### config.mk
export PLATFORM = ihp-sg13g2
export DESIGN_NAME = uart_pixel_loader
export DESIGN_NICKNAME = d
export VERILOG_FILES = /design/src/rtl/uart_pixel_loader_pkg.sv /design/src/rtl/uart_pixel_loader_byte_timeout.sv /design/src/rtl/uart_pixel_loader.sv
export SDC_FILE = /design/constraint.sdc
export NUM_CORES = 1
export LEC_CHECK = 0
export BUFFER_PORTS_ARGS = -buffer_cell sg13g2_buf_2
export CAP_MARGIN = 40
export CORE_MARGIN = 24
export CORE_UTILIZATION = 50
export DETAILED_ROUTE_END_ITERATION = 8
export PLACE_DENSITY_LB_ADDON = 0.1
export SYNTH_ARGS = -nofsm -noshare
export SYNTH_HDL_FRONTEND = slang
export SYNTH_HIERARCHICAL = 1
export SYNTH_SLANG_ARGS = --single-unit
### constraint.sdc
create_clock -name clk -period 3.7 [get_ports clk]
set_clock_uncertainty 0.2 [all_clocks]
set_input_delay 0.555 -clock clk [delete_from_list [all_inputs] [get_ports clk]]
set_output_delay 0.555 -clock clk [all_outputs]
set_load 0.05 [all_outputs]
### src/rtl/uart_pixel_loader_pkg.sv
// Shared definitions for the image write path: loader states, default sizes
// and RGB565 field positions used by both the loader and the grayscale reader.
package uart_pixel_loader_pkg;

   typedef enum logic [1:0] {
      WAIT_HI = 2'd0,
      WAIT_LO = 2'd1,
      DONE    = 2'd2
   } load_state_e;

   localparam int ADDR_W_DEF      = 18;
   localparam int TIMEOUT_CYC_DEF = 100000;

   localparam int RGB_R_MSB = 15;
   localparam int RGB_R_LSB = 11;
   localparam int RGB_G_MSB = 10;
   localparam int RGB_G_LSB = 5;
   localparam int RGB_B_MSB = 4;
   localparam int RGB_B_LSB = 0;

   // Pixels arrive big-endian: first byte on the wire is the upper half.
   function automatic logic [15:0] rgb565_pack(input logic [7:0] hi_byte,
                                               input logic [7:0] lo_byte);
      return {hi_byte, lo_byte};
   endfunction

endpackage

### src/rtl/uart_pixel_loader_byte_timeout.sv
// Loadable down-counter with synchronous clear and count enable; expire is
// high while enabled with the count at zero.
module uart_pixel_loader_byte_timeout #(
   parameter int CNT_W = 17
) (
   input  logic             clk,
   input  logic             rst_n,
   input  logic             clr,
   input  logic             load,
   input  logic             en,
   input  logic [CNT_W-1:0] load_val,
   output logic             expire
);

   logic [CNT_W-1:0] cnt_q;
   logic [CNT_W-1:0] cnt_d;

   always_comb begin
      cnt_d = cnt_q;
      if (clr) begin
         cnt_d = '0;
      end else if (load) begin
         cnt_d = load_val;
      end else if (en && (cnt_q != '0)) begin
         cnt_d = cnt_q - 1'b1;
      end
   end

   assign expire = en && !clr && !load && (cnt_q == '0);

   always_ff @(posedge clk or negedge rst_n) begin
      if (!rst_n) begin
         cnt_q <= '0;
      end else begin
         cnt_q <= cnt_d;
      end
   end

endmodule

### src/rtl/uart_pixel_loader.sv
// Pairs UART bytes into RGB565 pixels and writes them to sequential image RAM
// addresses, resynchronising on an inter-byte timeout and holding once full.
//
// state   | meaning
// WAIT_HI | idle, next byte is a pixel's high byte
// WAIT_LO | high byte held, waiting for low byte or timeout
// DONE    | frame full, bytes ignored until clr or reset
module uart_pixel_loader
   import uart_pixel_loader_pkg::*;
#(
   parameter int ADDR_W      = ADDR_W_DEF,
   parameter int TIMEOUT_CYC = TIMEOUT_CYC_DEF
) (
   input  logic              clk,
   input  logic              rst_n,
   input  logic              clr,
   input  logic              rx_valid,
   input  logic [7:0]        rx_data,
   output logic              wr_en,
   output logic [ADDR_W-1:0] wr_addr,
   output logic [15:0]       wr_data,
   output logic              load_done,
   output logic              sync_err
);

   localparam int CNT_W = (TIMEOUT_CYC > 2) ? $clog2(TIMEOUT_CYC) : 1;

   load_state_e       state_q, state_d;
   logic [ADDR_W-1:0] addr_q, addr_d;
   logic [7:0]        hi_q, hi_d;
   logic              wr_en_q, wr_en_d;
   logic [ADDR_W-1:0] wr_addr_q, wr_addr_d;
   logic [15:0]       wr_data_q, wr_data_d;
   logic              done_q, done_d;
   logic              sync_err_q, sync_err_d;

   logic tmo_load;
   logic tmo_en;
   logic tmo_expire;

   assign tmo_load = !clr && (state_q == WAIT_HI) && rx_valid;
   assign tmo_en   = !clr && (state_q == WAIT_LO) && !rx_valid;

   uart_pixel_loader_byte_timeout #(
      .CNT_W (CNT_W)
   ) u_byte_timeout (
      .clk      (clk),
      .rst_n    (rst_n),
      .clr      (clr),
      .load     (tmo_load),
      .en       (tmo_en),
      .load_val (CNT_W'(TIMEOUT_CYC - 1)),
      .expire   (tmo_expire)
   );

   always_comb begin
      state_d    = state_q;
      addr_d     = addr_q;
      hi_d       = hi_q;
      wr_en_d    = 1'b0;
      wr_addr_d  = wr_addr_q;
      wr_data_d  = wr_data_q;
      done_d     = done_q;
      sync_err_d = 1'b0;
      if (clr) begin
         state_d = WAIT_HI;
         addr_d  = '0;
         done_d  = 1'b0;
      end else begin
         case (state_q)
            WAIT_HI: begin
               if (rx_valid) begin
                  hi_d    = rx_data;
                  state_d = WAIT_LO;
               end
            end
            WAIT_LO: begin
               // A byte landing on the expiry cycle still wins over the timeout.
               if (rx_valid) begin
                  wr_en_d   = 1'b1;
                  wr_addr_d = addr_q;
                  wr_data_d = rgb565_pack(hi_q, rx_data);
                  if (addr_q == {ADDR_W{1'b1}}) begin
                     state_d = DONE;
                     done_d  = 1'b1;
                  end else begin
                     addr_d  = addr_q + 1'b1;
                     state_d = WAIT_HI;
                  end
               end else if (tmo_expire) begin
                  state_d    = WAIT_HI;
                  sync_err_d = 1'b1;
               end
            end
            DONE: begin
               done_d = 1'b1;
            end
            default: begin
               state_d = WAIT_HI;
            end
         endcase
      end
   end

   always_ff @(posedge clk or negedge rst_n) begin
      if (!rst_n) begin
         state_q    <= WAIT_HI;
         addr_q     <= '0;
         hi_q       <= '0;
         wr_en_q    <= 1'b0;
         wr_addr_q  <= '0;
         wr_data_q  <= '0;
         done_q     <= 1'b0;
         sync_err_q <= 1'b0;
      end else begin
         state_q    <= state_d;
         addr_q     <= addr_d;
         hi_q       <= hi_d;
         wr_en_q    <= wr_en_d;
         wr_addr_q  <= wr_addr_d;
         wr_data_q  <= wr_data_d;
         done_q     <= done_d;
         sync_err_q <= sync_err_d;
      end
   end

   assign wr_en     = wr_en_q;
   assign wr_addr   = wr_addr_q;
   assign wr_data   = wr_data_q;
   assign load_done = done_q;
   assign sync_err  = sync_err_q;

endmodule

==> results of run 1 <==
[through the flow]
step                      area (µm²)  instances  total power [W]  setup slack [ns]  hold WS, ns
after floorplan                 7330        396          0.00159              1.88       0.0744
after global placement          7880        460          0.00170              1.51       0.0803
after detailed placement        7880        460          0.00170              1.49       0.0872
after CTS                       8350        491          0.00228              1.84       0.0961
after global routing            8350        491          0.00235              1.70        0.120
final                           8350        491          0.00226              1.81       0.0931
[worst register-to-register path, stage delays in order (launching register included)]
cell	delay, ns
dfrbpq_1	0.22
nor4_2	0.34
nand4_1	0.32
o21ai_1	0.38
nor4_1	0.11
o21ai_1	0.09
[layout make-up]
type / instances / area [µm²]
Timing Repair Buffer: 78 / 653
Inverter: 17 / 92.5
Sequential cell: 82 / 4020
Multi-Input combinational cell: 266 / 2990
Tie cell: 17 / 123
Clock inverter: 14 / 76.2
Fill cell: 723 / 5720
Clock buffer: 17 / 392
[metal layers]
layer   vias to the layer above  share of wire [%]  global-route usage [%]
Metal3                       44                 53                    11.5
Metal5                        -              0.049                       0
Metal2                     1427                 45                    13.2
Metal4                        2                1.9                       0
Metal1                     1603                  -                       -
[state kept, by name, indices dropped and copies added, names as in the netlist]
signal,count
load_done,1
wr_addr,18
hi_q,8
wr_en,1
state_q,2
u_byte_timeout/cnt_q,17
addr_q,18
sync_err,1
wr_data,16
[final timing paths]
| path | from | endpoint | slack (ns) |
|---|---|---|---|
| min in group asynchronous | rst_n | addr_q[11]$_DFFE_PN0P_ | 0.26 |
| max in group asynchronous | rst_n | wr_data[5]$_DFFE_PN0P_ | 2.29 |
| worst min register to register | load_done$_DFFE_PN0P_ | load_done$_DFFE_PN0P_ | 0.09 |
| worst max register to register | u_byte_timeout/cnt_q[1]$_DFFE_PN0P_ | u_byte_timeout/cnt_q[9]$_DFFE_PN0P_ | 1.90 |
| worst min-delay path | load_done$_DFFE_PN0P_ | load_done$_DFFE_PN0P_ | 0.09 |
| worst max-delay path | clr | u_byte_timeout/cnt_q[11]$_DFFE_PN0P_ | 1.81 |
[cells in the final DEF, fill, tap and decap left out, types with 3 or more instances in the layout]
cell,instances
or2_1,3
nand4_1,7
buf_8,16
mux2_1,53
or4_1,6
and2_1,6
tielo,7
nand3_1,11
nor2_1,31
inv_1,31
nand2_1,37
tiehi,10
buf_1,30
a21oi_1,21
nor4_2,7
o21ai_1,27
nor2b_1,13
buf_2,48
dfrbpq_1,82
or3_1,4
nor3_1,17
a21o_1,3
nor4_1,9
[cells by family (layout without fill, tap and decap cells)]
logic type | count (synthesis) | after routing
DFF | 82 | 82
muxes | 53 | 53
and+or+nand+nor | 154 | 154
xor gates and xnor gates | 4 | 4
AOI/OAI and AO/OA | 55 | 55
other | 2 | 17
buffers and inverters | 31 | 126
[where the power goes]
part | switching (W) | internal [W]
registers | 0.0000370 | 0.00132
clock network | 0.000238 | 0.000337
logic | 0.000212 | 0.000114
total | 0.000487 | 0.00177
==> reports/metrics.yaml, run 1 <==
outcome: "finished with violations"
failed_checks: "max-fanout violations"
drcViolationCount: 0
worst-setup-path-type: "in -> reg"
yosysWarnings: 4
rsz0062_at_grt: "false"
clockBufferDepth: 2
yosysTopAreaCellShare_pct: 55.6
tns_ns: 0
setup_viol_count_final: 0
ys_ff_latch: 82
ctsResizeCount: 0
core.rowCount: 31
routedWlPerCell_um: 25.1
p_per_area_nw_per_um2: 271
crit_path_max_incr_delay_ns: 0.31
cts_inserted_buffers: 17
worstMarginPinSlew_ns: 0.368
ios: 49
tapCellCount: 0
period_minus_slack_ns: 1.89
cp_slowest_cell: "nor2_1"
synth_area_um2: 7220
grt_pass1_wl_um: 20200
p_leak_nw: 404
nets: 491
synth.most_common_cell: "dfrbpq_1"
grt-ovfl-total: 0
dr_total_vias: 3076
muxShareOfSynthArea_pct: 13.3
via_per_inst: 6.26
path_delay_family: "buffers and inverters"
whs_path_depth: 2
clk_pin_slew_ns: 0.04
synthSimpleGateAreaFrac_pct: 20.0
synth_compound_area_share_pct: 7.26
antenna_cells: 0
max_freq_mhz: 529
synth_top_cell_by_area: "dfrbpq_1"
portBuffers: 48
crit_cells: 10
cts-hold-fix-buffers: 0
cp_cell_sequence: "buf_2 -> nor2_1 -> nand3_1 -> inv_1 -> buf_1 -> buf_1 -> nor2_1 -> buf_1 -> nand2_1 -> o21ai_1"
drive_above_1_share_pct: 14.7
cts_max_level: 4
synth_comb_area_leader: "simple AND/OR/NAND/NOR gates"
synthTopCellsByArea: "dfrbpq_1, mux2_1, nand2_1"
root_buffer: "buf_4"
drv_slew: 0
cts_tree: "done"
grt_pass1_vias: 3179
hold_viol: 0
synthCells: 381
die_w_um: 168
worst-endpoint-required_ns: 3.71
coreArea_um2: 14100
insertion_delay_ns: 0.33
cts_sinks: 82
synthToLayoutAreaGrowth_pct: 15.5
synth_cell_type_count: 29
drt-metal2-wl_um: 5540
synth_seq_area_share_pct: 55.6
fin_crit_sh_pct: 51.1
drtPass1Iterations: 4
routed-wl-metal4_um: 229
worstPathMaxFanout: 8
cap_viol_max_count: 0
vdd_ir_drop_max_uv: 7470
arrival_ns: 1.90
ant_nets: 0
relSlewSlack_pct: 85.3
grt_max_degree: 17
track_usage_pct: 6.14
cp.buffers_inverters: 5
r2r_cells: 5
fin_util_pct: 59.4
synth_common_cells: "dfrbpq_1, mux2_1, nand2_1"
die_height_um: 168
initial_core_util_pct: 51.4
synth_xor_area_share_pct: 0.804
dr_wl_metal3_um: 6530
start_kind: "input port"
dieArea_um2: 28300
postCtsSetupBuffers: 0
drv_fanout: 1
critPathCaptureType: "flop"
cpMostUsedCell: "buf_1"
drt-total-wl_um: 12300
dp_hpwl_um: 9260
finalWeightedCongestion: 0.525
antenna_found_initial: 0
drt_iter0_drc: 151
postSynthAreaPerCell_um2: 19.0
ys.flop_type: "dfrbpq_1"
hp-class: "reg -> reg"
Power figures use the tool's default switching activity.
==> run 2, diff against run 1 <==
==> constraint.sdc (replaced) <==
create_clock -name clk -period 1.9 [get_ports clk]
set_clock_uncertainty 0.2 [all_clocks]
set_input_delay 0.285 -clock clk [delete_from_list [all_inputs] [get_ports clk]]
set_output_delay 0.285 -clock clk [all_outputs]
set_load 0.05 [all_outputs]
==> run 2 against run 1 <==
- the flow still finishes with violations (max-fanout violations)
- critical endpoint is now wr_addr[17]$_DFFE_PN0P_
- highest routed layer is now Metal4
- global-route usage hardly changed
- via count up 0.55%
- critical path depth down 1
- setup slack got worse by 1.6 ns
- register-to-register slack got worse by 1.6 ns
- largest cell class unchanged
- flip-flop and latch count did not move
==> reports/metrics.yaml, run 2 (synthesized netlist as in run 1, its figures left out) <==
fin_util_pct: 61.5  # +2.2 points
setup_viol_count_final: 0  # unchanged
routedWlPerCell_um: 24.1  # -3.9%
ctsResizeCount: 0  # unchanged
p_leak_nw: 387  # -4.1%
grt_pass1_wl_um: 20000  # -0.75%
nets: 515  # +4.9%
hold_viol: 0  # unchanged
cp.buffers_inverters: 6  # +1
drv_fanout: 1  # unchanged
drtPass1Iterations: 4  # unchanged
vdd_ir_drop_max_uv: 4330  # -42%
cts_sinks: 82  # unchanged
whs_path_depth: 3  # +1
fin_crit_sh_pct: 86.5
power_frac_comb_pct: 14.9  # +0.4 points
timing.rr.end: "u_byte_timeout/cnt_q[8]$_DFFE_PN0P_"
start_kind: "input port"
fillers: 713  # -1.4%
path_delay_family: "buffers and inverters"
worst-setup-path-type: "in -> reg"
min_from: "clr"
clockBufferDepth: 2  # unchanged
initial_core_util_pct: 51.4  # unchanged
clk_pin_slew_ns: 0.03  # about the same
tapCellCount: 0  # unchanged
multi_input_area_um2: 2990  # unchanged
cpMostUsedCell: "buf_2"
tns_ns: 0  # unchanged
cp_slowest_cell: "dlygate4sd3_1"
cts_tree: "done"
dieArea_um2: 28300  # unchanged
critPathCaptureType: "flop"
crit_path_max_incr_delay_ns: 0.35  # +0.04 ns
ios: 49  # unchanged
grt_max_degree: 17  # unchanged
cap_viol_max_count: 0  # unchanged
failed_checks: "max-fanout violations"
final_cell_mix: "dfrbpq_1, mux2_1, buf_2, nand2_1, buf_1"
cts_inserted_buffers: 17  # unchanged
r2r_cells: 5  # unchanged
dr_total_vias: 3093  # +0.55%
layout_commonest_cell: "dfrbpq_1"
track_usage_pct: 6.15  # +0.010 points
core.rowCount: 31  # unchanged
die_height_um: 168  # unchanged
antenna_cells: 0  # unchanged
drv_slew: 0  # unchanged
dp_hpwl_um: 9340  # +0.86%
coreArea_um2: 14100  # unchanged
cp_cell_sequence: "dlygate4sd3_1 -> buf_2 -> nand3b_1 -> buf_4 -> nor2_1 -> buf_8 -> buf_2 -> buf_1 -> mux2_1"
hp-class: "in -> reg"
drt_iter0_drc: 212  # +40%
root_buffer: "buf_4"
drive_above_1_share_pct: 15.1  # +0.48 points
worstMarginPinSlew_ns: 0.327  # -0.0419 ns
grt-ovfl-total: 0  # unchanged
insertion_delay_ns: 0.34  # about the same
internal_power_w: 0.00347  # +96%
power_switching_w: 0.000958  # +97%
cts_max_level: 4  # unchanged
die_w_um: 168  # unchanged
worst-endpoint-required_ns: 1.91  # -1.80 ns
relSlewSlack_pct: 87.0  # +1.7 points
drt-total-wl_um: 12400  # +0.85%
via_per_inst: 6.01  # -4.1%
ant_nets: 0  # unchanged
clockPowerShare_pct: 25.4  # about the same
finalWeightedCongestion: 0.529  # +0.74%
seq_area_um2: 4020  # unchanged
p_per_area_nw_per_um2: 512  # +89%
synthToLayoutAreaGrowth_pct: 19.7
swShare_pct: 21.6  # +0.064 points
rsz0062_at_grt: "false"
arrival_ns: 1.65  # -0.25 ns
max_freq_mhz: 609
power_frac_seq_pct: 59.7  # -0.4 points
rrSetupSlack_ns: 0.32  # -1.58 ns
portBuffers: 48  # unchanged
drcViolationCount: 0  # unchanged
outcome: "finished with violations"
worst_hold_path.endpoint: "addr_q[17]$_DFFE_PN0P_"
grt_pass1_vias: 3232  # +1.7%
period_minus_slack_ns: 1.64
r2r-start: "u_byte_timeout/cnt_q[1]$_DFFE_PN0P_"
worstPathMaxFanout: 8  # unchanged
antenna_found_initial: 0  # unchanged
## run 2: cell types whose count changed in the layout (fill, tap and decap cells not counted)
| cell | before | now |
|---|---|---|
| buf_4 | 1 | 2 |
| buf_1 | 30 | 37 |
| dlygate4sd3_1 | 0 | 11 |
| buf_8 | 16 | 17 |
| buf_2 | 48 | 52 |
## run 2: metal layers
| layer | wire, µm | vias to the layer above | global-route usage (%) |
|---|---|---|---|
| Metal5 | 0 | - | 0 |
| Metal4 | 335 | 0 | 0.0791 |
| Metal1 | - | 1653 | - |
| Metal2 | 5700 | 1398 | 13.5 |
| Metal3 | 6370 | 42 | 11.2 |
## run 2: area by class of cell
type	count	area share, %
Tie cell	17	1.43
Multi-Input combinational cell	266	34.6
Timing Repair Buffer	102	11.1
Sequential cell	82	46.4
Inverter	17	1.07
Clock inverter	14	0.881
Clock buffer	17	4.53
## run 2: repair_timing
| action | in CTS | in global routing |
|---|---|---|
| hold buffers | 11 | 0 |
| hold endpoints to repair | 19 | 0 |
| endpoints found under the setup margin | 0 | 2 |
| setup buffers | 0 | 3 |
## run 2: worst max path at each step
stage,from,to,depth (start not counted)
after floorplan,clr,u_byte_timeout/cnt_q[0]$_DFFE_PN0P_,9
after global placement,rx_valid,wr_addr[16]$_DFFE_PN0P_,6
after detailed placement,rx_valid,wr_addr[8]$_DFFE_PN0P_,7
after CTS,rx_valid,wr_addr[13]$_DFFE_PN0P_,8
after global routing,u_byte_timeout/cnt_q[6]$_DFFE_PN0P_,u_byte_timeout/cnt_q[11]$_DFFE_PN0P_,6
final,rx_valid,wr_addr[17]$_DFFE_PN0P_,9
## run 2: worst register-to-register path, delay by kind of cell (launching register included)
family	cells	stage delay [ns]
DFF	1	0.22
and+or+nand+nor	3	0.79
AOI/OAI and AO/OA	2	0.25
## run 2: per-stage QoR
stage               worst slack [ns]  instance area [µm²]  hold slack, ns  power (W)  cells
floorplan                      0.353                 7330          0.0744    0.00310    396
global placement               0.303                 7970          0.0823    0.00331    469
detailed placement             0.118                 7970          0.0897    0.00332    470
CTS                           0.0810                 8620          0.0478    0.00446    512
global route                   0.168                 8650          0.0581    0.00461    515
finish                         0.257                 8650          0.0657    0.00443    515
## run 2: power groups by stage
| stage | sequential (W) | clock [W] | combinational (W) |
|---|---|---|---|
| final | 0.00264 | 0.00112 | 0.000661 |
| after global routing | 0.00266 | 0.00123 | 0.000718 |
| after CTS | 0.00265 | 0.00115 | 0.000666 |
| after detailed placement | 0.00267 | 0 | 0.000647 |
| after global placement | 0.00267 | 0 | 0.000645 |
| after floorplan | 0.00285 | 0 | 0.000254 |
==> run 3, diff against run 2 <==
==> constraint.sdc (replaced) <==
create_clock -name clk -period 1.5 [get_ports clk]
set_clock_uncertainty 0.2 [all_clocks]
set_input_delay 0.225 -clock clk [delete_from_list [all_inputs] [get_ports clk]]
set_output_delay 0.225 -clock clk [all_outputs]
set_load 0.05 [all_outputs]
==> run 3 against run 2 <==
- the run still ends with max-fanout violations unresolved
- first-iteration DRC count fell by 4.7%
- largest power group unchanged
- die area unchanged
- combinational power up 40%
- setup slack got worse by 0.21 ns
- sequential power up 27%
- cell count rose by 6.6%
- register-to-register slack worse by 0.22 ns
- worst hold slack got worse by 0.033 ns
- critical path depth up 1
- cell area grew 4.2%
- utilization up 2.6 points
- clock power up 28%
==> reports/metrics.yaml, run 3 (synthesized netlist as in run 1, its figures left out) <==
worstMarginPinSlew_ns: 0.320  # -0.00619 ns
timing.rr.end: "sync_err$_DFF_PN0_"
use_metal4_pct: 0  # -0.079 points
dieArea_um2: 28300  # unchanged
worst-setup-path-type: "in -> reg"
period_minus_slack_ns: 1.46
internal_power_w: 0.00445  # +28%
antenna_found_initial: 0  # unchanged
synthToLayoutAreaGrowth_pct: 24.8
die_w_um: 168  # unchanged
power_frac_comb_pct: 16.3  # +1.4 points
insertion_delay_ns: 0.34  # about the same
drt-metal2-wl_um: 5970  # +4.7%
critPathCaptureType: "flop"
crit_path_max_incr_delay_ns: 0.36  # about the same
cap_viol_max_count: 0  # unchanged
outcome: "finished with violations"
arrival_ns: 1.46  # -0.19 ns
die_height_um: 168  # unchanged
grt_pass1_wl_um: 20900  # +4.2%
r2r_cells: 6  # +1
ios: 49  # unchanged
drt-total-wl_um: 12900  # +4.1%
final_cell_mix: "dfrbpq_1, buf_2, buf_1, mux2_1, nand2_1"
total_power_w: 0.00570  # +29%
drv_fanout: 1  # unchanged
grt-ovfl-total: 0  # unchanged
power_switching_w: 0.00125  # +30%
finalWeightedCongestion: 0.527  # -0.32%
fin_crit_sh_pct: 97.1
worstPathMaxFanout: 7  # -1
fillers: 712  # -0.14%
grtUsagemetal2_pct: 14.1  # +0.66 points
cts_inserted_buffers: 17  # unchanged
worst-endpoint-required_ns: 1.51  # -0.40 ns
antenna_cells: 0  # unchanged
dp_hpwl_um: 9750  # +4.4%
clk_pin_slew_ns: 0.04  # about the same
hold_viol: 0  # unchanged
worstSetupStartpoint: "clr"
r2r-start: "u_byte_timeout/cnt_q[12]$_DFFE_PN0P_"
ant_nets: 0  # unchanged
routedWlPerCell_um: 23.5  # -2.4%
coreArea_um2: 14100  # unchanged
cp_slowest_cell: "dlygate4sd3_1"
cts_tree: "done"
drtPass1Iterations: 5  # +1
track_usage_pct: 6.34  # +0.19 points
cp_cell_sequence: "dlygate4sd3_1 -> buf_2 -> nor4_2 -> buf_2 -> buf_1 -> o21ai_1 -> a21oi_1 -> buf_4 -> nand2_1 -> o21ai_1"
failed_checks: "max-fanout violations"
portBuffers: 48  # unchanged
dr_wl_metal3_um: 6630  # +4.1%
dr_total_vias: 3255  # +5.2%
p_per_area_nw_per_um2: 632  # +23%
via_per_inst: 5.93  # -1.3%
clockBufferDepth: 2  # unchanged
rsz0062_at_grt: "true"
power_frac_seq_pct: 58.7  # -1.0 points
drcViolationCount: 0  # unchanged
swShare_pct: 21.9  # +0.30 points
start_kind: "input port"
drive_above_1_share_pct: 17.9  # +2.7 points
root_buffer: "buf_4"
tns_ns: 0  # unchanged
layout_commonest_cell: "dfrbpq_1"
p_leak_nw: 369  # -4.8%
cts_max_level: 4  # unchanged
drt_iter0_drc: 202  # -4.7%
tapCellCount: 0  # unchanged
cp-endpoint: "u_byte_timeout/cnt_q[6]$_DFFE_PN0P_"
setup_viol_count_final: 0  # unchanged
drv_slew: 0  # unchanged
grt_max_degree: 17  # unchanged
hp-class: "in -> reg"
initial_core_util_pct: 51.4  # unchanged
clockPowerShare_pct: 25.1  # -0.3 points
gr-usage-metal3_pct: 11.5  # +0.22 points
grt_pass1_vias: 3485  # +7.8%
vdd_ir_drop_max_uv: 13100  # +200%
top_usage_layer: "Metal2"
nets: 549  # +6.6%
rrSetupSlack_ns: 0.10  # -0.22 ns
routed-wl-metal4_um: 307  # -8.4%
cts_sinks: 82  # unchanged
max_freq_mhz: 687
relSlewSlack_pct: 87.2  # +0.25 points
core.rowCount: 31  # unchanged
run 3: changes by cell type in the layout (fill, tap and decap cells not counted), moves of 2 or more:
cell	before	now
buf_1	37	58
buf_2	52	60
buf_4	2	5
buf_8	17	20
nor4_1	9	6
nor4_2	7	10
nor2_1	31	29
nor2_2	0	2
run 3: through the flow:
| stage | hold WS (ns) | setup slack, ns | cell area [µm²] | std cells | utilization [%] |
|---|---|---|---|---|---|
| 2_1_floorplan | 0.0744 | 0.0133 | 7330 | 396 | - |
| 3_3_place_gp | 0.0774 | 0.0617 | 8300 | 505 | 59.0 |
| 3_5_place_dp | 0.0820 | 0.00462 | 8300 | 505 | 59.0 |
| 4_1_cts | 0.000557 | 0.0208 | 8930 | 546 | 63.5 |
| 5_1_grt | 0.0238 | -0.0155 | 9020 | 549 | 64.1 |
| 6_report | 0.0326 | 0.0433 | 9020 | 549 | 64.1 |
run 3: critical path, delay by kind of cell:
family | cells | cell delay [ns]
compound gates | 3 | 0.22
buf+inv | 5 | 0.83
simple gates | 2 | 0.19
run 3: what timing repair did:
action / in CTS / in global routing
hold buffers: 10 / 0
setup endpoints to repair: 0 / 17
setup buffers: 0 / 3
gates resized for setup: 0 / 12
hold endpoints to repair: 20 / 0
run 3: worst min path at each step:
stage                           from                      to  cells after the start
5_1_grt                     rx_valid  state_q[0]$_DFFE_PN0P_                      4
6_report                    rx_valid  state_q[0]$_DFFE_PN0P_                      4
2_1_floorplan  addr_q[5]$_DFFE_PN0P_   addr_q[5]$_DFFE_PN0P_                      1
3_3_place_gp   load_done$_DFFE_PN0P_   load_done$_DFFE_PN0P_                      2
4_1_cts                     rx_valid  state_q[0]$_DFFE_PN0P_                      4
3_5_place_dp   load_done$_DFFE_PN0P_   load_done$_DFFE_PN0P_                      2
run 3: power by group through the flow:
stage	registers [W]	logic (W)	clock network [W]
2_1_floorplan	0.00361	0.000322	0
3_3_place_gp	0.00337	0.000888	0
3_5_place_dp	0.00338	0.000891	0
4_1_cts	0.00335	0.000914	0.00146
5_1_grt	0.00336	0.00100	0.00155
6_report	0.00334	0.000927	0.00143
run 3: layout make-up:
class	count	area (µm²)	share of cell area, %
Tie cell	17	123	1.37
Clock buffer	17	392	4.35
Inverter	17	94.3	1.05
Clock inverter	14	76.2	0.845
Multi-Input combinational cell	266	3030	33.6
Timing Repair Buffer	136	1280	14.2
Sequential cell	82	4020	44.6
run 3: routing by layer:
layer / vias to the layer above / share of wire (%)
Metal5: - / 0
Metal4: 0 / 2.4
Metal3: 53 / 51
Metal2: 1472 / 46
Metal1: 1730 / -
